This run uses the IHP SG13G2 PDK with a modified .lib file. The gates' delay, capacitance and power values were changed, so the results differ from those of the original IHP SG13G2. The other PDK files (.lef, .gds, wire RC) are unchanged.

--- src/rtl/sad_requester.sv ---
// ============================================================================
// Module   : sad_requester
// Brief    : Handshake initiator for the SAD core. Pulses init, streams pixel
//            blocks from synchronous memory, waits for the result and acks it.
// Revision : 1.0 - initial release
// ============================================================================
`default_nettype none

module sad_requester #(
    parameter int DATA_W     = 8,
    parameter int BLK_LEN    = 16,
    parameter int SAD_W      = 16,
    parameter int ADDR_W     = 10,
    parameter int MAX_BLOCKS = 16,
    parameter int TIMEOUT    = 1023
) (
    input  logic              clk,
    input  logic              rst_n,
    input  logic              start,
    input  logic [ADDR_W-1:0] base_addr,
    output logic              busy,
    output logic              init,
    output logic              loaded,
    output logic              ack,
    input  logic              en_sad,
    input  logic              out_done,
    input  logic [SAD_W-1:0]  sad_in,
    output logic              mem_rd,
    output logic [ADDR_W-1:0] mem_addr,
    input  logic [DATA_W-1:0] mem_data,
    output logic              blk_valid,
    output logic [DATA_W-1:0] blk_data,
    output logic [SAD_W-1:0]  result,
    output logic              result_valid,
    output logic              err
);

    localparam int c_BLK_W  = $clog2(MAX_BLOCKS + 1);
    localparam int c_FCNT_W = $clog2(BLK_LEN + 1);
    localparam int c_WCNT_W = (TIMEOUT > 1) ? $clog2(TIMEOUT) : 1;

    localparam logic [c_BLK_W-1:0]  c_BLK_MAX   = c_BLK_W'(MAX_BLOCKS);
    localparam logic [c_FCNT_W-1:0] c_FCNT_LAST = c_FCNT_W'(BLK_LEN);
    localparam logic [c_FCNT_W-1:0] c_FCNT_RD   = c_FCNT_W'(BLK_LEN);
    localparam logic [c_WCNT_W-1:0] c_WAIT_LAST = c_WCNT_W'(TIMEOUT - 1);

    localparam logic [2:0] c_IDLE    = 3'd0;
    localparam logic [2:0] c_INIT    = 3'd1;
    localparam logic [2:0] c_WAIT_EN = 3'd2;
    localparam logic [2:0] c_FETCH   = 3'd3;
    localparam logic [2:0] c_LOADED  = 3'd4;
    localparam logic [2:0] c_ACK     = 3'd5;
    localparam logic [2:0] c_DONE    = 3'd6;

    logic [2:0]          r_state;
    logic [2:0]          w_next;
    logic [ADDR_W-1:0]   r_addr;
    logic [c_BLK_W-1:0]  r_blk_cnt;
    logic [c_FCNT_W-1:0] r_fcnt;
    logic [c_WCNT_W-1:0] r_wcnt;
    logic                r_blk_valid;
    logic [SAD_W-1:0]    r_result;
    logic                r_err;
    logic                w_mem_rd;
    logic                w_err_set;
    logic                w_accept;

    assign w_accept = (r_state == c_IDLE) && start;
    // Reads occupy the first BLK_LEN FETCH cycles; the final cycle drains the last sample.
    assign w_mem_rd = (r_state == c_FETCH) && (r_fcnt < c_FCNT_RD);

    always_comb begin
        w_next    = r_state;
        w_err_set = 1'b0;
        case (r_state)
            c_IDLE:    if (start) w_next = c_INIT;
            c_INIT:    w_next = c_WAIT_EN;
            c_WAIT_EN: begin
                if (en_sad && out_done) begin
                    w_next = c_ACK;
                end else if (en_sad) begin
                    if (r_blk_cnt < c_BLK_MAX) begin
                        w_next = c_FETCH;
                    end else begin
                        w_next    = c_IDLE;
                        w_err_set = 1'b1;
                    end
                end else if (r_wcnt == c_WAIT_LAST) begin
                    w_next    = c_IDLE;
                    w_err_set = 1'b1;
                end
            end
            c_FETCH:   if (r_fcnt == c_FCNT_LAST) w_next = c_LOADED;
            c_LOADED:  w_next = c_WAIT_EN;
            c_ACK:     w_next = c_DONE;
            c_DONE:    w_next = c_IDLE;
            default:   w_next = c_IDLE;
        endcase
    end

    always_ff @(posedge clk or negedge rst_n) begin
        if (!rst_n) begin
            r_state     <= c_IDLE;
            r_addr      <= '0;
            r_blk_cnt   <= '0;
            r_fcnt      <= '0;
            r_wcnt      <= '0;
            r_blk_valid <= 1'b0;
            r_result    <= '0;
            r_err       <= 1'b0;
        end else begin
            r_state     <= w_next;
            r_err       <= w_err_set;
            r_blk_valid <= w_mem_rd;

            // Address runs on across blocks and wraps silently.
            if (w_accept) begin
                r_addr <= base_addr;
            end else if (w_mem_rd) begin
                r_addr <= r_addr + ADDR_W'(1);
            end

            if (w_accept) begin
                r_blk_cnt <= '0;
            end else if (r_state == c_LOADED) begin
                r_blk_cnt <= r_blk_cnt + c_BLK_W'(1);
            end

            r_fcnt <= (r_state == c_FETCH) ? r_fcnt + c_FCNT_W'(1) : '0;
            r_wcnt <= (r_state == c_WAIT_EN) ? r_wcnt + c_WCNT_W'(1) : '0;

            if (r_state == c_ACK) begin
                r_result <= sad_in;
            end
        end
    end

    assign busy         = (r_state != c_IDLE);
    assign init         = (r_state == c_INIT);
    assign loaded       = (r_state == c_LOADED);
    assign ack          = (r_state == c_ACK);
    assign result_valid = (r_state == c_DONE);
    assign err          = r_err;
    assign mem_rd       = w_mem_rd;
    assign mem_addr     = r_addr;
    assign blk_valid    = r_blk_valid;
    assign blk_data     = r_blk_valid ? mem_data : '0;
    assign result       = r_result;

endmodule

`default_nettype wire

--- config.mk ---
export PLATFORM = ihp-sg13g2
export DESIGN_NAME = sad_requester
export DESIGN_NICKNAME = d
export VERILOG_FILES = /design/src/rtl/sad_requester.sv
export SDC_FILE = /design/constraint.sdc
export NUM_CORES = 1
export LEC_CHECK = 0
export BUFFER_PORTS_ARGS = -buffer_cell sg13g2_buf_2
export CAP_MARGIN = 20
export CORE_AREA = 20 20 137 140
export DETAILED_ROUTE_END_ITERATION = 10
export DIE_AREA = 0 0 157 160
export GPL_TIMING_DRIVEN = 1
export LIB_FILES = /design/modified/sg13g2_stdcell_typ_1p20V_25C.lib
export PLACE_DENSITY = 0.54
export RECOVER_POWER = 50
export SYNTH_ARGS = -nofsm -noshare
export SYNTH_HDL_FRONTEND = slang
export SYNTH_SLANG_ARGS = --single-unit
--- constraint.sdc ---
create_clock -name clk -period 1.16 [get_ports clk]
set_input_delay 0.232 -clock clk [delete_from_list [all_inputs] [get_ports clk]]
set_output_delay 0.232 -clock clk [all_outputs]
set_load 0.05 [all_outputs]
--- ihp-sg13g2_excerpts/config.mk ---
# Excerpt of ihp-sg13g2/config.mk
# A value set with ?= is a default, which the design's own settings replace.
export DONT_USE_CELLS += \
sg13g2_lgcp_1 \
sg13g2_sighold \
sg13g2_slgcp_1 \
sg13g2_dfrbp_2
export CORE_MARGIN ?= 17.5
export PLACE_DENSITY ?= 0.65
export MIN_ROUTING_LAYER    ?= Metal2
export MAX_ROUTING_LAYER    ?= Metal5
--- ihp-sg13g2_excerpts/tech.lef ---
# Excerpt of ihp-sg13g2/lef/sg13g2_tech.lef
LAYER Metal1
  TYPE ROUTING ;
  DIRECTION HORIZONTAL ;
  PITCH 0.42 ;
  WIDTH 0.16 ;
END Metal1
LAYER Metal2
  TYPE ROUTING ;
  DIRECTION VERTICAL ;
  PITCH 0.48 ;
  WIDTH 0.20 ;
END Metal2
LAYER Metal3
  TYPE ROUTING ;
  DIRECTION HORIZONTAL ;
  PITCH 0.42 ;
  WIDTH 0.20 ;
END Metal3
LAYER Metal4
  TYPE ROUTING ;
  DIRECTION VERTICAL ;
  PITCH 0.48 ;
  WIDTH 0.20 ;
END Metal4
LAYER Metal5
  TYPE ROUTING ;
  DIRECTION HORIZONTAL ;
  PITCH 0.42 ;
  WIDTH 0.20 ;
END Metal5
# Excerpt of ihp-sg13g2/lef/sg13g2_stdcell.lef
SITE CoreSite
  CLASS CORE ;
  SIZE 0.48 BY 3.78 ;
END CoreSite
--- ihp-sg13g2_excerpts/setRC.tcl ---
# Excerpt of ihp-sg13g2/setRC.tcl
# Resistance in kohm and capacitance in pF, per um of wire. Final timing uses extracted values instead.
set_layer_rc -layer Metal2 -resistance 2.53519E-03 -capacitance 1.69121E-04
set_layer_rc -layer Metal3 -resistance 1.54329E-03 -capacitance 1.82832E-04
set_layer_rc -layer Metal4 -resistance 6.31424E-04 -capacitance 1.66454E-04
set_layer_rc -layer Metal5 -resistance 6.84051E-04 -capacitance 8.57431E-05
set_wire_rc -signal -resistance 2.07259E-03 -capacitance 1.73072E-04
set_wire_rc -clock -resistance 2.48603E-03 -capacitance 1.44812E-04
--- ihp-sg13g2_excerpts/modified/cells.lib ---
/* modified .lib: these are not the original PDK's values */
/* Excerpt of the modified library that the flow read. Cells: for some kinds of gate, the type with
   the most total area after synthesis of run 1. It also covers part of the worst setup path after
   layout of run 1. Some of that path's arcs have their delay table, with only the index points near
   the path's slews and loads. Further tables are examples, with their first few index points only.
   Everything else is left out. */
/* /design/modified/sg13g2_stdcell_typ_1p20V_25C.lib (modified) */
library (sg13g2_stdcell_typ_1p20V_25C) {
  delay_model : table_lookup;
  capacitive_load_unit (1,pf);
  leakage_power_unit : "1pW";
  time_unit : "1ns";
  voltage_unit : "1V";
  nom_voltage : 1.2;
  power_lut_template (POWER_7x7ds1) {
    variable_1 : input_transition_time;
    variable_2 : total_output_net_capacitance;
  }
  lu_table_template (TIMING_DELAY_7x7ds1) {
    variable_1 : input_net_transition;
    variable_2 : total_output_net_capacitance;
  }
  power_lut_template (passive_POWER_7x1ds1) {
    variable_1 : input_transition_time;
  }
  cell (sg13g2_a22oi_1) {
    area : 10.8486;
    cell_leakage_power : 283.285;
    pin (Y) {
      direction : "output";
      function : "!((A1*A2)+(B1*B2))";
      timing () {
        related_pin : "A1";
        timing_sense : negative_unate;
        timing_type : combinational;
        cell_rise (TIMING_DELAY_7x7ds1) {
          index_1 ("0.0186, 0.0966, 0.174");
          index_2 ("0.001, 0.0234, 0.039");
          values ( \
            "0.041638, 0.142873, 0.212321", \
            "0.0631616, 0.168519, 0.238253", \
            "0.0759609, 0.189866, 0.260224" \
          );
        }
      }
    }
    pin (A1) {
      direction : "input";
      capacitance : 0.00276221;
    }
    pin (A2) {
      direction : "input";
      capacitance : 0.00275516;
    }
    pin (B1) {
      direction : "input";
      capacitance : 0.0027037;
    }
    pin (B2) {
      direction : "input";
      capacitance : 0.0026837;
    }
  }
  cell (sg13g2_and2_1) {
    area : 9.072;
    cell_leakage_power : 277.972;
    pin (X) {
      direction : "output";
      function : "(A*B)";
      timing () {
        related_pin : "A";
        timing_sense : positive_unate;
        timing_type : combinational;
        cell_rise (TIMING_DELAY_7x7ds1) {
          index_1 ("0.0186, 0.0966");
          index_2 ("0.001, 0.0234, 0.039");
          values ( \
            "0.0689494, 0.140485, 0.185936", \
            "0.102427, 0.174975, 0.220347" \
          );
        }
      }
    }
    pin (A) {
      direction : "input";
      capacitance : 0.00241543;
    }
    pin (B) {
      direction : "input";
      capacitance : 0.00240931;
    }
  }
  cell (sg13g2_buf_4) {
    area : 14.5152;
    cell_leakage_power : 468.922;
    pin (X) {
      direction : "output";
      function : "A";
    }
    pin (A) {
      direction : "input";
      capacitance : 0.00333193;
    }
  }
  cell (sg13g2_buf_8) {
    area : 23.5872;
    pin (X) {
      direction : "output";
      function : "A";
      timing () {
        related_pin : "A";
        timing_sense : positive_unate;
        timing_type : combinational;
        cell_rise (TIMING_DELAY_7x7ds1) {
          index_1 ("0.0186, 0.0966");
          index_2 ("0.001, 0.1872");
          values ( \
            "0.0480485, 0.110691", \
            "0.0805635, 0.144218" \
          );
        }
      }
    }
    pin (A) {
      direction : "input";
      capacitance : 0.0077092;
    }
  }
  cell (sg13g2_dfrbpq_1) {
    area : 48.9888;
    cell_leakage_power : 775.984;
    pin (Q) {
      direction : "output";
      function : "IQ";
      timing () {
        related_pin : "CLK";
        timing_sense : non_unate;
        timing_type : rising_edge;
        cell_rise (TIMING_DELAY_7x7ds1) {
          index_1 ("0.0186, 0.0966, 0.174");
          index_2 ("0.001, 0.0234");
          values ( \
            "0.196953, 0.279161", \
            "0.244293, 0.327225", \
            "0.276636, 0.359415" \
          );
        }
      }
    }
    pin (CLK) {
      direction : "input";
      capacitance : 0.00335131;
      internal_power () {
        rise_power (passive_POWER_7x1ds1) {
          index_1 ("0.0186, 0.0966");
          values ( \
            "0.00684902, 0.00660951" \
          );
        }
      }
    }
    pin (D) {
      direction : "input";
      capacitance : 0.00171774;
    }
    pin (RESET_B) {
      direction : "input";
      capacitance : 0.00615486;
    }
    ff (IQ,IQN) {
      clear : "RESET_B'";
      clocked_on : "CLK";
      next_state : "D";
    }
  }
  cell (sg13g2_inv_1) {
    area : 5.4432;
    cell_leakage_power : 122.856;
    pin (Y) {
      direction : "output";
      function : "!(A)";
      timing () {
        related_pin : "A";
        timing_sense : negative_unate;
        timing_type : combinational;
        cell_rise (TIMING_DELAY_7x7ds1) {
          index_1 ("0.0186, 0.0966");
          index_2 ("0.001, 0.0234, 0.039");
          values ( \
            "0.0252946, 0.104423, 0.157609", \
            "0.0489951, 0.156676, 0.211981" \
          );
        }
      }
    }
    pin (A) {
      direction : "input";
      capacitance : 0.00240866;
    }
  }
  cell (sg13g2_mux2_1) {
    area : 18.144;
    cell_leakage_power : 556.726;
    pin (X) {
      direction : "output";
      function : "(!S*A0)+(S*A1)";
      timing () {
        related_pin : "A0";
        timing_sense : positive_unate;
        timing_type : combinational;
        cell_rise (TIMING_DELAY_7x7ds1) {
          index_1 ("0.0186, 0.0966");
          index_2 ("0.001, 0.0234");
          values ( \
            "0.0754296, 0.142855", \
            "0.109336, 0.177079" \
          );
        }
      }
      internal_power () {
        related_pin : "S";
        rise_power (POWER_7x7ds1) {
          index_1 ("0.0186, 0.0966, 0.174");
          index_2 ("0.001, 0.0234, 0.039");
          values ( \
            "0.008986, 0.0093628, 0.00939002", \
            "0.00889558, 0.00925326, 0.00931108", \
            "0.00886469, 0.00915228, 0.00921327" \
          );
        }
      }
    }
    pin (A0) {
      direction : "input";
      capacitance : 0.00230786;
    }
    pin (A1) {
      direction : "input";
      capacitance : 0.00239423;
    }
    pin (S) {
      direction : "input";
      capacitance : 0.00419176;
    }
  }
  cell (sg13g2_nand2_1) {
    area : 7.2576;
    cell_leakage_power : 124.306;
    pin (Y) {
      direction : "output";
      function : "!(A*B)";
    }
    pin (A) {
      direction : "input";
      capacitance : 0.00288593;
    }
    pin (B) {
      direction : "input";
      capacitance : 0.00297812;
    }
  }
  cell (sg13g2_nand2_2) {
    area : 10.8864;
    pin (Y) {
      direction : "output";
      function : "!(A*B)";
      timing () {
        related_pin : "A";
        timing_sense : negative_unate;
        timing_type : combinational;
        cell_fall (TIMING_DELAY_7x7ds1) {
          index_1 ("0.0186, 0.0966");
          index_2 ("0.001, 0.0468");
          values ( \
            "0.026371, 0.122063", \
            "0.046231, 0.161391" \
          );
        }
      }
    }
    pin (A) {
      direction : "input";
      capacitance : 0.00559162;
    }
    pin (B) {
      direction : "input";
      capacitance : 0.00571313;
    }
  }
  cell (sg13g2_nor2_1) {
    area : 7.2576;
    cell_leakage_power : 130.19;
    pin (Y) {
      direction : "output";
      function : "!(A+B)";
      timing () {
        related_pin : "A";
        timing_sense : negative_unate;
        timing_type : combinational;
        cell_rise (TIMING_DELAY_7x7ds1) {
          index_1 ("0.0186, 0.0966, 0.174");
          index_2 ("0.001, 0.0234, 0.039");
          values ( \
            "0.0318804, 0.131417, 0.199649", \
            "0.0498641, 0.15507, 0.223532", \
            "0.0596357, 0.175709, 0.245044" \
          );
        }
      }
      internal_power () {
        related_pin : "B";
        rise_power (POWER_7x7ds1) {
          index_1 ("0.0186, 0.0966");
          index_2 ("0.001, 0.0234, 0.039");
          values ( \
            "0.00199674, 0.00237021, 0.00237245", \
            "0.00192217, 0.00214379, 0.00217554" \
          );
        }
      }
    }
    pin (A) {
      direction : "input";
      capacitance : 0.00331434;
    }
    pin (B) {
      direction : "input";
      capacitance : 0.00318178;
    }
  }
  cell (sg13g2_o21ai_1) {
    area : 9.072;
    cell_leakage_power : 315.334;
    pin (Y) {
      direction : "output";
      function : "!((A1+A2)*B1)";
      timing () {
        related_pin : "A1";
        timing_sense : negative_unate;
        timing_type : combinational;
        cell_rise (TIMING_DELAY_7x7ds1) {
          index_1 ("0.0186, 0.0966, 0.174");
          index_2 ("0.001, 0.0234");
          values ( \
            "0.0487943, 0.163248", \
            "0.0696043, 0.186903", \
            "0.0831353, 0.207148" \
          );
        }
      }
    }
    pin (A1) {
      direction : "input";
      capacitance : 0.00340527;
    }
    pin (A2) {
      direction : "input";
      capacitance : 0.00337401;
    }
    pin (B1) {
      direction : "input";
      capacitance : 0.00324173;
    }
  }
  cell (sg13g2_or3_1) {
    area : 12.7008;
    cell_leakage_power : 254.819;
    pin (X) {
      direction : "output";
      function : "(A+B+C)";
      timing () {
        related_pin : "A";
        timing_sense : positive_unate;
        timing_type : combinational;
        cell_rise (TIMING_DELAY_7x7ds1) {
          index_1 ("0.0186, 0.0966");
          index_2 ("0.001, 0.0234");
          values ( \
            "0.0561641, 0.115011", \
            "0.0917345, 0.150925" \
          );
        }
      }
    }
    pin (A) {
      direction : "input";
      capacitance : 0.00249046;
    }
    pin (B) {
      direction : "input";
      capacitance : 0.00242652;
    }
    pin (C) {
      direction : "input";
      capacitance : 0.00230696;
    }
  }
  cell (sg13g2_xnor2_1) {
    area : 14.5152;
    cell_leakage_power : 255.145;
    pin (Y) {
      direction : "output";
      function : "!(A^B)";
      timing () {
        related_pin : "A";
        timing_sense : non_unate;
        timing_type : combinational;
        cell_rise (TIMING_DELAY_7x7ds1) {
          index_1 ("0.0186, 0.0966, 0.174");
          index_2 ("0.001, 0.0234, 0.039");
          values ( \
            "0.0658193, 0.225562, 0.33438", \
            "0.0991447, 0.264485, 0.373744", \
            "0.119847, 0.298104, 0.408306" \
          );
        }
      }
    }
    pin (A) {
      direction : "input";
      capacitance : 0.00646506;
    }
    pin (B) {
      direction : "input";
      capacitance : 0.00585156;
    }
  }
}
Results with the modified .lib:
Word-level counts from Yosys, hierarchy flattened

Cells that the tools add are included.

Flip-flop bits (word level): 51
Word-level logic and storage cells: 53
Memory bits (writable): 0
Memory bits (read-only): 0
Latch bits: 0
Memories kept: 0

Reductions and logical operators: 9
Eq/ne operators: 11
Add/subtract/negate cells: 4
Divide/modulo/power cells: 0
Bitwise gates (word level): 0
Multiply operators: 0
Mux-type cells: 19
$lt $le $gt $ge: 2
Shifts and indexed selects: 0

Operator list:

| cell                                                             | number |
|---|---|
| 10-bit 2-to-1 mux                                                | 3 |
| 10-bit by 1-bit adder with 10-bit output (second input constant) | 2 |
| 3-bit 2-to-1 mux                                                 | 5 |
| 5-bit 2-to-1 mux                                                 | 3 |
| 3-bit one-hot mux with 5 select lines                            | 1 |
| 5-bit by 1-bit adder with 5-bit output (second input constant)   | 2 |
| 10-bit == test (second input constant)                           | 1 |
| 5-bit less-than comparator (second input constant)               | 2 |
| 3-bit == test (second input constant)                            | 3 |
| 8-bit 2-to-1 mux                                                 | 1 |
| 3-bit by 2-bit == test with 1-bit output (second input constant) | 2 |
| 5-bit == test (second input constant)                            | 1 |
| 1-bit 2-to-1 mux                                                 | 5 |
| 2-bit != test (second input constant)                            | 2 |
| 4-bit != test (second input constant)                            | 1 |
| 2-bit nonzero test                                               | 2 |
| 3-bit by 1-bit == test with 1-bit output (second input constant) | 1 |
| 1-bit logical AND                                                | 3 |
| 3-bit zero test                                                  | 1 |
| 3-bit AND reduction                                              | 1 |
| 3-bit nonzero test                                               | 1 |
| 2-bit 2-to-1 mux                                                 | 1 |
| 2-bit OR reduction                                               | 1 |

Logic depth before layout (Yosys ltp)

Gate-level depths: netlist of run 1.

Depth in word-level cells: 5
Gate-level depth with buffers: 7
Gate-level depth less buffers: 4

Worst setup path before layout of run 1

OpenSTA, ideal clock, no wires.

Path kind: register to register
From: register r_addr[2], in the netlist mem_addr[2]
To: register r_addr[6], in the netlist mem_addr[6]
Path slack: -0.047 ns
Path buffers: 1
Stages on the path, launching flop included: 6
Arrival time: 1.041 ns
Setup time: 0.166 ns
Clock period less this slack: 1.207 ns
Path through: dfrbpq_1 > and4_1 > buf_2 > and3_1 > nand3b_1 > nand4_1

Cells in the longest elaborated chain, start to end: 3

Ends and longest elaborated chain:

| what                                     | RTL line | RTL |
|---|---|---|
| start: declaration                       | 57       | `logic [ADDR_W-1:0] r_addr;` |
| start signal: assignment                 | 118      | `r_addr <= base_addr;` |
| start signal: assignment                 | 120      | `r_addr <= r_addr + ADDR_W'(1);` |
| 10-bit by 1-bit adder with 10-bit output | 120      |  |
| 10-bit 2-to-1 mux                        | 119      | `end else if (w_mem_rd) begin` |
| 10-bit 2-to-1 mux                        | 117      | `if (w_accept) begin` |

No other way between the ends. The select of a mux whose other input is x is not followed.
A chain may end at the register's enable or synchronous reset.

Worst setup path after layout of run 1

From: register r_state[2]
To: output ack

Cells in the longest elaborated chain, start to end: 1

Ends and longest elaborated chain:

| what                     | RTL line | RTL |
|---|---|---|
| start: declaration       | 55       | `logic [2:0] r_state;` |
| start signal: assignment | 103      | `r_state <= c_IDLE;` |
| start signal: assignment | 112      | `r_state <= w_next;` |
| 3-bit == test            | 141      | `assign ack = (r_state == c_ACK);` |
| end: declaration         | 24       | `output logic ack,` |

No other way between the ends.

The excerpt's cells in the synthesized netlist of run 1

Cells by type:

| cell                          | number | area of all instances (sq um) |
|---|---|---|
| dfrbpq_1                      | 51     | 2498.4 |
| mux2_1                        | 18     | 326.6 |
| nor2_1                        | 20     | 145.2 |
| xnor2_1                       | 10     | 145.2 |
| nand2_1                       | 19     | 137.9 |
| and2_1                        | 13     | 117.9 |
| o21ai_1                       | 13     | 117.9 |
| a22oi_1                       | 10     | 108.5 |
| inv_1                         | 14     | 76.2 |
| buf_4                         | 4      | 58.1 |
| or3_1                         | 4      | 50.8 |
| buf_8                         | 2      | 47.2 |
| nand2_2                       | 1      | 10.9 |
| types not in the excerpt (18) | 79     | 841.9 |
| all cells                     | 258    | 4682.6 |

Slew, load and delay along the final worst setup path of run 1

Loads are pin plus wire capacitance. Wire resistance can move a delay away from a plain table lookup.

Path kind: register to output
Clock arrival at the launching flip-flop: 0.1951 ns

Arcs:

| cell     | pins     | edges        | wire delay to the input (ns) | slew at the input (ns) | fanout | output load (pF) | cell delay (ns) | output arrival (ns) |
|---|---|---|---|---|---|---|---|---|
| dfrbpq_1 | CLK to Q | rise to rise | 0.0000                       | 0.0470                 | 2      | 0.0117           | 0.2534          | 0.4485 |
| buf_4    | A to X   | rise to rise | 0.0000                       | 0.0711                 | 8      | 0.0372           | 0.1103          | 0.5589 |
| buf_1    | A to X   | rise to rise | 0.0003                       | 0.0459                 | 2      | 0.0107           | 0.0772          | 0.6364 |
| nand2_2  | A to Y   | rise to fall | 0.0001                       | 0.0450                 | 4      | 0.0151           | 0.0645          | 0.7010 |
| inv_1    | A to Y   | fall to rise | 0.0003                       | 0.0567                 | 1      | 0.0090           | 0.0701          | 0.7714 |
| buf_8    | A to X   | rise to rise | 0.0001                       | 0.0611                 | 1      | 0.0533           | 0.0831          | 0.8546 |

Arrival time: 0.8554 ns
Required time: 0.9280 ns
Path slack: 0.0726 ns

Results with the modified .lib:
==> key figures, run 1 <==
Global route
  • Global routing Metal2 resource utilization: around 15%
  • Global Route Usage Sum: around 5.4%
  • GRT Metal4 Usage: 0%
  • Largest net degree at the start of global routing: 9
  • Layer with the highest usage after global routing: Metal2
  • Wire length of the first global-routing pass: 15240 um
  • Metal3 layer usage reported by global route: 7.524%
  • Number of antenna violations at the first check in global routing: 0
  • Vias in the first global route: 2305
  • Grt total ovfl: 0

Critical path
  • Top Family by Delay on Critical Path: buffers and inverters
  • Critical path cell sequence: buf_4 > buf_1 > nand2_2 > inv_1 > buf_8
  • Slowest-stage cell, CP: sg13g2_dfrbpq_1
  • Critical path data arrival time: 0.86 ns
  • Launch point of the critical path: r_state[2]
  • Worst R2R End: mem_addr[6]
  • Biggest cell delay along the critical path: 0.25 ns
  • WS Path Type: reg2out
  • Endpoint kind of the worst setup timing path: output port
  • Internal reg-to-reg setup slack: 0.11 ns
  • Logic depth of the worst register-to-register path: 4
  • Buffering stage count on the worst path with inverters included: 4
  • Top fanout value on the critical path: 8
  • Critical Path Source Type: flip-flop
  • Critical path required time: slightly above 0.9 ns
  • Critical path depth in cells: 5
  • Launching point of the worst reg2reg path: mem_addr[0]

Timing
  • Count of pins over their slew limit: 0
  • Maximum operating frequency: 919.7 MHz
  • Share of the clock period used by the worst path: 93.74%
  • Worst max-slew margin expressed relative to the limit: 88.94%
  • Min cycle time layout: about 1.1 ns
  • Worst-Margin Slew: between 0.2 and 0.3 ns
  • Final count of negative-setup-slack endpoints: 0
  • Final clock skew: 0.003940 ns
  • Setup ws final: 0.07265 ns
  • Max-fanout violation count: 0
  • Number of hold violations in the final report: 0

Min path
  • Worst min-delay path category: in2reg
  • Worst hold path cell count: 3
  • Startpoint of the most critical hold path: base_addr[0]
  • Min-Delay Endpoint: mem_addr[0]

Cells and area
  • Register cell area after layout: 2509 um^2
  • Area of all placed cells without fillers: 5817 um^2
  • Number of nets in the layout: 421
  • Fraction of final layout cells sized beyond drive strength 1: approximately a quarter
  • Multi-input combinational cell area: a little under 2000 um^2
  • Fill cells: 876
  • Number of diodes: 0
  • Layout Area Growth over Synthesis: 24.22%

Floorplanning
  • Total number of placement rows: 31
  • Width of the die: 157 um
  • Floorplan die area: 25120 um^2
  • Well Taps: 0
  • Boundary pin count: 81
  • Standard cell core area: roughly 14000 um^2
  • Vertical extent of the die: 160 um
  • Initial standard-cell utilization of the core: 34.26%

Logic synthesis
  • Post-synthesis sequential area ratio: 53.36%
  • Leading cell types by total area after synthesis: sg13g2_dfrbpq_1 (53%), sg13g2_mux2_1 (7.0%), sg13g2_nor2_1 (3.1%)
  • Average instance area after synthesis: 18.15 um^2
  • Flip-flop and latch count after synthesis: 51
  • Net count after synthesis: 297
  • Synth Warn #: 1
  • Cell type contributing the most total cell area after synthesis: sg13g2_dfrbpq_1
  • Distinct cell type count after synthesis: 31
  • Cell area after technology mapping: 4683 um^2
  • Fraction of post-synthesis cell area in the top cell type by area: 53.36%
  • Post-synthesis instance total: 258

Clock network
  • Number of CTS-inserted buffers: 9
  • Clock transition time at the flip-flop clock pins of the worst setup and hold paths: 0.05 ns
  • Buffer levels on the longest clock path: 2
  • Clock latency on the worst-skew pair: around 0.20 ns
  • Number of clock sinks: 51
  • Htree depth: 3
  • Clock tree from TritonCTS: done
  • Root buffer selected by CTS: sg13g2_buf_4

Placed design
  • Cell area after placement: 5541 um^2
  • Worst setup timing slack at the placement stage: 0.1281 ns
  • Count of buffers from port buffering: 80
  • Placer Congestion: 0.4692
  • Final HPWL DP: 7798 um

Detailed routing
  • Wire length per cell after detailed routing: around 25 um
  • Count of antenna-violating nets left after detailed routing: 0
  • Detailed Route Iter0 Violations: 111
  • Post-detailed-route DRC marker count: 0
  • Vias per cell: roughly 5.6
  • Total vias in the final route: 2177
  • Final Routed Wirelength: 9804 um
  • Number of search-and-repair iterations in the first detailed-routing pass: 4

Pwr
  • Cell area power density: roughly 940 nW/um^2
  • Leakage Power: 767.9 nW
  • VDD IR-drop max: between 9 and 10 mV

Outcome
  • Run status: finished clean

Job
  • Number of max-cap violations: 0
==> worst max path at each step <==
stage	endpoint
after floorplan	mem_addr[9]
after global placement	result[13]
after detailed placement	mem_rd
after CTS	mem_rd
after global routing	ack
final	ack
==> cell usage after synthesis, drive strengths merged <==
cell type and n:
buf 13, nor4 4, and3 3, a21o 1, nand2 20, or2 1, or3 4, a21oi 9
nand3b 5, xnor2 10, nand2b 6, nor2 23, inv 14, and4 3, and2 13, nand3 8
xor2 8, o21ai 13, dfrbpq 51, a22oi 10, nor2b 5, nand4 7, mux2 18, nor3 9
==> layer usage <==
layer	vias up	wire length [um]
Metal1	1175	-
Metal2	982	6047
Metal3	20	3629
Metal4	0	127
Metal5	-	0
==> final cells by class <==
class                   count  area share [%]
multi-input cells         180           33.47
clock buffers              15           3.618
inverters                  14           1.310
flip-flops and latches     51           43.14
repair buffers            126           18.47
==> state kept, by name, summed over array words and instances, names as in the netlist <==
| name | flops |
|---|---|
| r_state | 3 |
| err | 1 |
| mem_addr | 10 |
| r_fcnt | 5 |
| r_wcnt | 10 |
| blk_valid | 1 |
| result | 16 |
| r_blk_cnt | 5 |
==> logic make-up (layout without fill, tap and decap cells) <==
logic type / after synthesis / after routing / synth area share, %
simple gates: 111 / 111 / 22.16
flops: 51 / 51 / 53.36
compound gates: 33 / 33 / 6.850
buf+inv: 27 / 155 / 5.076
xor+xnor: 18 / 18 / 5.580
mux: 18 / 18 / 6.975
==> layout by cell type (no fill, tap or decap), drive strengths merged <==
cell and n:
a21o 1, a21oi 9, a22oi 10, and2 13, and3 3, and4 3
buf 141, dfrbpq 51, inv 14, mux2 18, nand2 20, nand2b 6
nand3 8, nand3b 5, nand4 7, nor2 23, nor2b 5, nor3 9
nor4 4, o21ai 13, or2 1, or3 4, xnor2 10, xor2 8
==> timing repair <==
item / CTS / global route
pin swaps: 0 / 1
gates resized for setup: 4 / 6
setup endpoints to repair: 2 / 4
hold buffers: 0 / 0
setup buffers: 0 / 10
hold endpoints to repair: 0 / 0
==> report_power, final <==
group          switching, mW  total [mW]  internal (mW)
Clock                  0.432       0.727          0.294
Sequential             0.248        2.22           1.97
Combinational           1.80        2.55          0.755
==> worst min-delay path, delay by kind of cell <==
kind / cells / cell delay [ns]
simple gates: 1 / 0.03
compound gates: 1 / 0.03
buf+inv: 1 / 0.05
==> per-stage QoR <==
stage	TNS, ns	hold slack, ns	util (%)	power, mW	std cells
2_1_floorplan	0	0.3156	-	4.100	258
3_3_place_gp	0	0.3391	40.54	4.775	361
3_5_place_dp	0	0.3583	40.54	4.791	361
4_1_cts	-0.02866	0.1686	42.16	5.553	376
5_1_grt	-0.01361	0.1541	42.56	5.877	386
6_report	0	0.1761	42.56	5.496	386
Power figures use the tool's default switching activity.
==> run 2, diff against run 1 <==
--- a/config.mk
+++ b/config.mk
@@ -5,14 +5,15 @@
 export SDC_FILE = /design/constraint.sdc
 export NUM_CORES = 1
 export LEC_CHECK = 0
+export ABC_AREA = 1
 export BUFFER_PORTS_ARGS = -buffer_cell sg13g2_buf_2
 export CAP_MARGIN = 20
-export CORE_AREA = 20 20 137 140
+export CORE_AREA = 20 20 132 135
 export DETAILED_ROUTE_END_ITERATION = 10
-export DIE_AREA = 0 0 157 160
+export DIE_AREA = 0 0 152 155
 export GPL_TIMING_DRIVEN = 1
 export LIB_FILES = /design/modified/sg13g2_stdcell_typ_1p20V_25C.lib
-export PLACE_DENSITY = 0.54
+export PLACE_DENSITY = 0.55
 export RECOVER_POWER = 50
 export SYNTH_ARGS = -nofsm -noshare
 export SYNTH_HDL_FRONTEND = slang
Results with the modified .lib:
==> run 2 against run 1 <==
  * Critical endpoint is now mem_rd
  * Final cell count decreased by 3.1%
  * Via count decreased by 6.1%
  * Critical path type unchanged
  * Combinational power is 6% lower
==> key figures, run 2 <==
Timing
  • Post-route setup TNS: 0 ns
  • Number of hold violations in the final report: 0
  • Worst-Margin Slew: 0.2248 ns
  • Share of the clock period used by the worst path: 94.33%
  • Min cycle time layout: 1.094 ns
  • Count of pins over their slew limit: 0
  • Final count of negative-setup-slack endpoints: 0
  • Final clock skew: between 0.004 and 0.005 ns
  • Worst max-slew margin expressed relative to the limit: between 90% and 100%
  • Max-fanout violation count: 0
  • Maximum operating frequency: 913.9 MHz
  • Setup repair after global routing missed its margin: true

Clock network
  • Clock tree from TritonCTS: done
  • Root buffer selected by CTS: sg13g2_buf_4
  • Number of CTS-inserted buffers: 9
  • Htree depth: 3
  • Number of clock sinks: 51
  • Number of hold-repair buffers added at the cts stage: 0
  • Clock latency on the worst-skew pair: 0.20 ns
  • Clock transition time at the flip-flop clock pins of the worst setup and hold paths: 0.05 ns
  • Buffer levels on the longest clock path: 2

Logic synthesis
  • Fraction of post-synthesis cell area in the top cell type by area: 57.96%
  • Commonest cells in the netlist: sg13g2_dfrbpq_1 (51), sg13g2_nor2_1 (35), sg13g2_inv_1 (28)
  • Cell type contributing the most total cell area after synthesis: sg13g2_dfrbpq_1
  • Distinct cell type count after synthesis: 23
  • Net count after synthesis: around 290
  • Cell area after technology mapping: 4311 um^2
  • Flip-flop and latch count after synthesis: between 50 and 60
  • Synth Warn #: 1
  • Post-synthesis instance total: 250
  • Post-synthesis sequential area ratio: 57.96%
  • Synth Flop Type: sg13g2_dfrbpq_1
  • Average instance area after synthesis: between 15 and 20 um^2
  • Leading cell types by total area after synthesis: sg13g2_dfrbpq_1 (58%), sg13g2_mux2_1 (6.7%), sg13g2_nor2_1 (5.9%)
  • Most instantiated library cell after synthesis: sg13g2_dfrbpq_1

Floorplanning
  • Vertical extent of the die: 155 um
  • Floorplan die area: 23560 um^2
  • Standard cell core area: 12260 um^2
  • Width of the die: 152 um
  • Boundary pin count: 81
  • Initial standard-cell utilization of the core: 35.16%
  • Well Taps: 0
  • Total number of placement rows: 29

Detailed routing
  • Detailed Route Iter0 Violations: 52
  • Final Routed Wirelength: 8937 um
  • Wire length per cell after detailed routing: 23.90 um
  • Count of antenna-violating nets left after detailed routing: 0
  • Number of search-and-repair iterations in the first detailed-routing pass: 4
  • Post-detailed-route DRC marker count: 0
  • Vias per cell: 5.468
  • Total vias in the final route: around 2000

Critical path
  • Biggest cell delay along the critical path: ~0.27 ns
  • Critical path data arrival time: 0.86 ns
  • Critical path cell sequence: inv_4 > nor3_2 > inv_2 > nor2_2 > buf_8
  • Critical Path Source Type: flip-flop
  • Internal reg-to-reg setup slack: 0.08 ns
  • Top fanout value on the critical path: 5
  • Critical path required time: between 0.9 and 1 ns
  • Slowest-stage cell, CP: sg13g2_dfrbpq_2
  • Endpoint kind of the worst setup timing path: output port
  • WS Path Type: reg2out

Global route
  • Number of antenna violations at the first check in global routing: 0
  • Largest net degree at the start of global routing: 9
  • Global Route Usage Sum: ~5.2%
  • Grt total ovfl: 0
  • Vias in the first global route: 2142
  • Wire length of the first global-routing pass: between 10000 and 15000 um

Min path
  • Worst min-delay path category: in2reg

Placed design
  • Final HPWL DP: 7241 um
  • Placer Congestion: approximately 0.56
  • Count of buffers from port buffering: 80
  • Cell area after placement: 5245 um^2

Cells and area
  • Fraction of final layout cells sized beyond drive strength 1: 33.16%
  • Layout Area Growth over Synthesis: 28.75%
  • Number of diodes: 0
  • Leading cell type in the layout, fill and taps excluded: sg13g2_buf_2
  • Area of all placed cells without fillers: 5550 um^2
  • Number of nets in the layout: 408
  • Max reg flops: 16
  • Leading cell types in the layout, fill and taps excluded: sg13g2_buf_2 (80), sg13g2_dfrbpq_1 (45), sg13g2_nor2_1 (33)

Job
  • Number of max-cap violations: 0

Pwr
  • Leakage Power: 663.7 nW
  • Cell area power density: approximately 960 nW/um^2
  • VDD IR-drop max: 23.05 mV

Outcome
  • Run status: finished clean
## run 2: worst max-delay path, delay by kind of cell (launching register included)
family / cells / cell delay [ns]
simple gates: 2 / 0.18
buf+inv: 3 / 0.22
flops: 1 / 0.27
## run 2: cell families (layout without fill, tap and decap cells)
group | count (synthesis) | in the layout | synth area share, %
simple gates | 106 | 106 | 21.09
mux | 16 | 16 | 6.734
compound gates | 40 | 40 | 8.624
flops | 51 | 51 | 57.96
buf+inv | 37 | 161 | 5.598
## run 2: metal layers
metal	routed length (um)	global-route usage, %	vias to the layer above
Metal2	5053	13.18	922
Metal3	3864	8.379	14
Metal1	-	-	1109
Metal4	19	0	0
Metal5	0	0	-
## run 2: worst paths after layout
| check | to | startpoint | depth (start not counted) |
|---|---|---|---|
| worst max-delay path | mem_rd | r_state[0] | 5 |
| worst min-delay path | mem_addr[2] | base_addr[2] | 3 |
| worst max register to register | mem_addr[9] | r_state[0] | 10 |
| worst min register to register | r_fcnt[2] | r_fcnt[2] | 2 |
| max in group asynchronous | result[13] | rst_n | 3 |
| min in group asynchronous | mem_addr[8] | rst_n | 1 |
## run 2: area by class of cell
cell class | count | area [um^2]
clock buffer | 16 | 217.7
sequential | 51 | 2509
inverter | 35 | 219.5
multi-input combinational | 162 | 1579
timing repair buffer | 110 | 1025
fill | 770 | 6710
## run 2: report_power, final
part           switching (mW)  internal (mW)
Clock                   0.433          0.300
Sequential              0.223           1.96
Combinational            1.69          0.697
## run 2: through the flow
stage	util (%)	setup WS (ns)	instances	hold WS (ns)	power, mW
final	45.27	0.06582	374	0.2001	5.309
after global routing	45.27	-0.01242	374	0.1791	5.651
after CTS	44.68	0.007947	369	0.1885	5.333
after detailed placement	42.79	-0.05217	353	0.3165	4.570
after global placement	42.73	0.07999	352	0.3129	4.548
after floorplan	-	0.0003676	250	0.2997	3.855
## run 2: what timing repair did
action | in CTS | in global routing
cloned | 0 | 0
setup buffers | 0 | 5
endpoints found under the setup margin | 12 | 8
pin swaps | 0 | 3
gates resized for setup | 6 | 6
hold endpoints to repair | 0 | 0
==> run 3, diff against run 2 <==
--- a/config.mk
+++ b/config.mk
@@ -15,6 +15,7 @@
 export LIB_FILES = /design/modified/sg13g2_stdcell_typ_1p20V_25C.lib
 export PLACE_DENSITY = 0.55
 export RECOVER_POWER = 50
+export SETUP_SLACK_MARGIN = 0.1
 export SYNTH_ARGS = -nofsm -noshare
 export SYNTH_HDL_FRONTEND = slang
 export SYNTH_SLANG_ARGS = --single-unit
Results with the modified .lib:
==> run 3 against run 2 <==
  * Via count unchanged
  * Cell area increased by 6.1%
  * Register-to-register slack improved by 0.02 ns
  * Critical path depth unchanged
  * Sequential power about the same
  * Hold slack got worse by 0.013 ns
  * Maximum frequency increased by 0.89%
  * Core utilization increased by 2.8 points
  * Sequential share of layout area decreased by 2.5 points
  * Clock skew increased by 0.0017 ns
  * Largest cell class unchanged
  * Clock power about the same
==> key figures, run 3 (same netlist as run 2, synthesis figures left out) <==
Floorplanning
  • Floorplan die area: 23560 um^2
  • Vertical extent of the die: 155 um
  • Initial standard-cell utilization of the core: 35.16%
  • Standard cell core area: 12260 um^2
  • Boundary pin count: 81
  • Total number of placement rows: 29
  • Width of the die: ~150 um
  • Well Taps: 0

Detailed routing
  • Post-detailed-route DRC marker count: 0
  • Total vias in the final route: 2045
  • Vias per cell: 5.244
  • Wl on Metal2: 4704 um
  • Metal4 WL post-DR: 121 um
  • Detailed Route Iter0 Violations: 73
  • Total Metal3 wirelength after detailed routing: 4283 um
  • Number of search-and-repair iterations in the first detailed-routing pass: 4
  • Count of antenna-violating nets left after detailed routing: 0
  • Final Routed Wirelength: 9109 um
  • Wire length per cell after detailed routing: 23.36 um

Min path
  • Min-Delay Endpoint: mem_addr[4]
  • Worst min-delay path category: in2reg
  • Startpoint of the most critical hold path: base_addr[4]
  • Worst hold path cell count: 3

Timing
  • Number of hold violations in the final report: 0
  • Worst-Margin Slew: 0.2103 ns
  • Setup repair after global routing missed its margin: true
  • Min cycle time layout: 1.084 ns
  • Min Hold Slack: approximately 0.19 ns
  • Final count of negative-setup-slack endpoints: 0
  • Share of the clock period used by the worst path: 93.49%
  • Count of pins over their slew limit: 0
  • Worst max-slew margin expressed relative to the limit: 91.61%
  • Final clock skew: 0.006267 ns
  • Maximum operating frequency: roughly 920 MHz
  • Max-fanout violation count: 0

Clock network
  • Clock latency on the worst-skew pair: 0.20 ns
  • Root buffer selected by CTS: sg13g2_buf_4
  • Number of hold-repair buffers added at the cts stage: 0
  • Clock transition time at the flip-flop clock pins of the worst setup and hold paths: 0.05 ns
  • Buffer levels on the longest clock path: 2
  • Htree depth: 3
  • Number of clock sinks: 51
  • Clock tree from TritonCTS: done
  • Number of CTS-inserted buffers: 9

Global route
  • Number of antenna violations at the first check in global routing: 0
  • Vias in the first global route: 2210
  • Largest net degree at the start of global routing: 9
  • Grt total ovfl: 0
  • Wire length of the first global-routing pass: 13890 um
  • Global Route Usage Sum: 5.240%

Pwr
  • VDD IR-drop max: 14.69 mV
  • Overall Power: 5.552 mW
  • Leakage Power: between 600 and 700 nW
  • Cell area power density: 942.9 nW/um^2

Cells and area
  • Multi-input combinational cell area: between 1500 and 2000 um^2
  • Number of nets in the layout: between 400 and 500
  • Register cell area after layout: 2515 um^2
  • Leading cell type in the layout, fill and taps excluded: sg13g2_buf_2
  • Layout Cells excl Fill: 390
  • Max reg flops: 16
  • Fraction of final layout cells sized beyond drive strength 1: 38.46%
  • Layout Area Growth over Synthesis: 36.57%
  • Number of diodes: 0
  • Fill cells: 725
  • Post-layout utilization of the core: 48.02%
  • Area of all placed cells without fillers: 5888 um^2
  • Leading cell types in the layout, fill and taps excluded: sg13g2_buf_2 (75), sg13g2_dfrbpq_1 (42), sg13g2_buf_1 (39)

Placed design
  • Final HPWL DP: 7031 um
  • Cell total after placement: around 340
  • Placer Congestion: 0.5997
  • Cell area after placement: 5175 um^2
  • Count of buffers from port buffering: 80

Critical path
  • Logic depth of the worst register-to-register path: 11
  • Internal reg-to-reg setup slack: approximately 0.10 ns
  • Launching point of the worst reg2reg path: r_state[0]
  • Slowest-stage cell, CP: sg13g2_dfrbpq_2
  • Critical path data arrival time: 0.85 ns
  • Critical path required time: 0.93 ns
  • Critical path cell sequence: inv_4 > nor3_2 > inv_2 > nor2_2 > buf_8
  • Worst R2R End: mem_addr[9]
  • Critical Path Source Type: flip-flop
  • Top fanout value on the critical path: 3
  • Biggest cell delay along the critical path: 0.27 ns
  • WS Path Type: reg2out
  • Endpoint kind of the worst setup timing path: output port

Outcome
  • Run status: finished clean

Job
  • Number of max-cap violations: 0
==> run 3: how the worst max path moves through the flow <==
stage | startpoint | endpoint | cells past startpoint
finish | r_state[1] | mem_rd | 5
global route | r_state[1] | mem_rd | 5
CTS | r_state[0] | mem_rd | 5
detailed placement | r_state[0] | mem_addr[9] | 9
global placement | r_state[1] | mem_addr[9] | 9
floorplan | blk_valid | blk_data[0] | 2
==> run 3: through the flow <==
step / TNS, ns / setup slack [ns]
after floorplan: 0 / 0.02845
after global placement: 0 / 0.1093
after detailed placement: 0 / 0.1079
after CTS: 0 / 0.06010
after global routing: -0.01007 / -0.01007
final: 0 / 0.07551
==> run 3: area by class of cell <==
| cell class | count | share of cell area [%] |
|---|---|---|
| Sequential cell | 51 | 42.71 |
| Timing Repair Buffer | 126 | 21.11 |
| Multi-Input combinational cell | 162 | 28.20 |
| Inverter | 35 | 4.284 |
| Clock buffer | 16 | 3.698 |
==> run 3: what timing repair did <==
item                       in CTS  in global routing
pin swaps                       4                 10
resized for setup              15                 36
setup endpoints to repair      17                 41
setup buffers                   6                 24
==> run 3: layer usage <==
layer / vias to the layer above / track usage, % / share of wire, %
Metal5: - / 0 / 0
Metal3: 26 / 8.951 / 47
Metal1: 1137 / - / -
Metal4: 0 / 0 / 1.3
Metal2: 882 / 12.41 / 52
==> run 3: critical path: cells and delay by family, from the launching register on <==
kind,cells,cell delay [ns]
AND/OR/NAND/NOR,2,0.19
flip-flops,1,0.27
buffers and inverters,3,0.20
==> run 3: where the power goes <==
part	switching (mW)	total, mW	internal [mW]
logic	1.78	2.62	0.839
clock network	0.434	0.734	0.300
registers	0.228	2.19	1.97
total	2.45	5.55	3.11
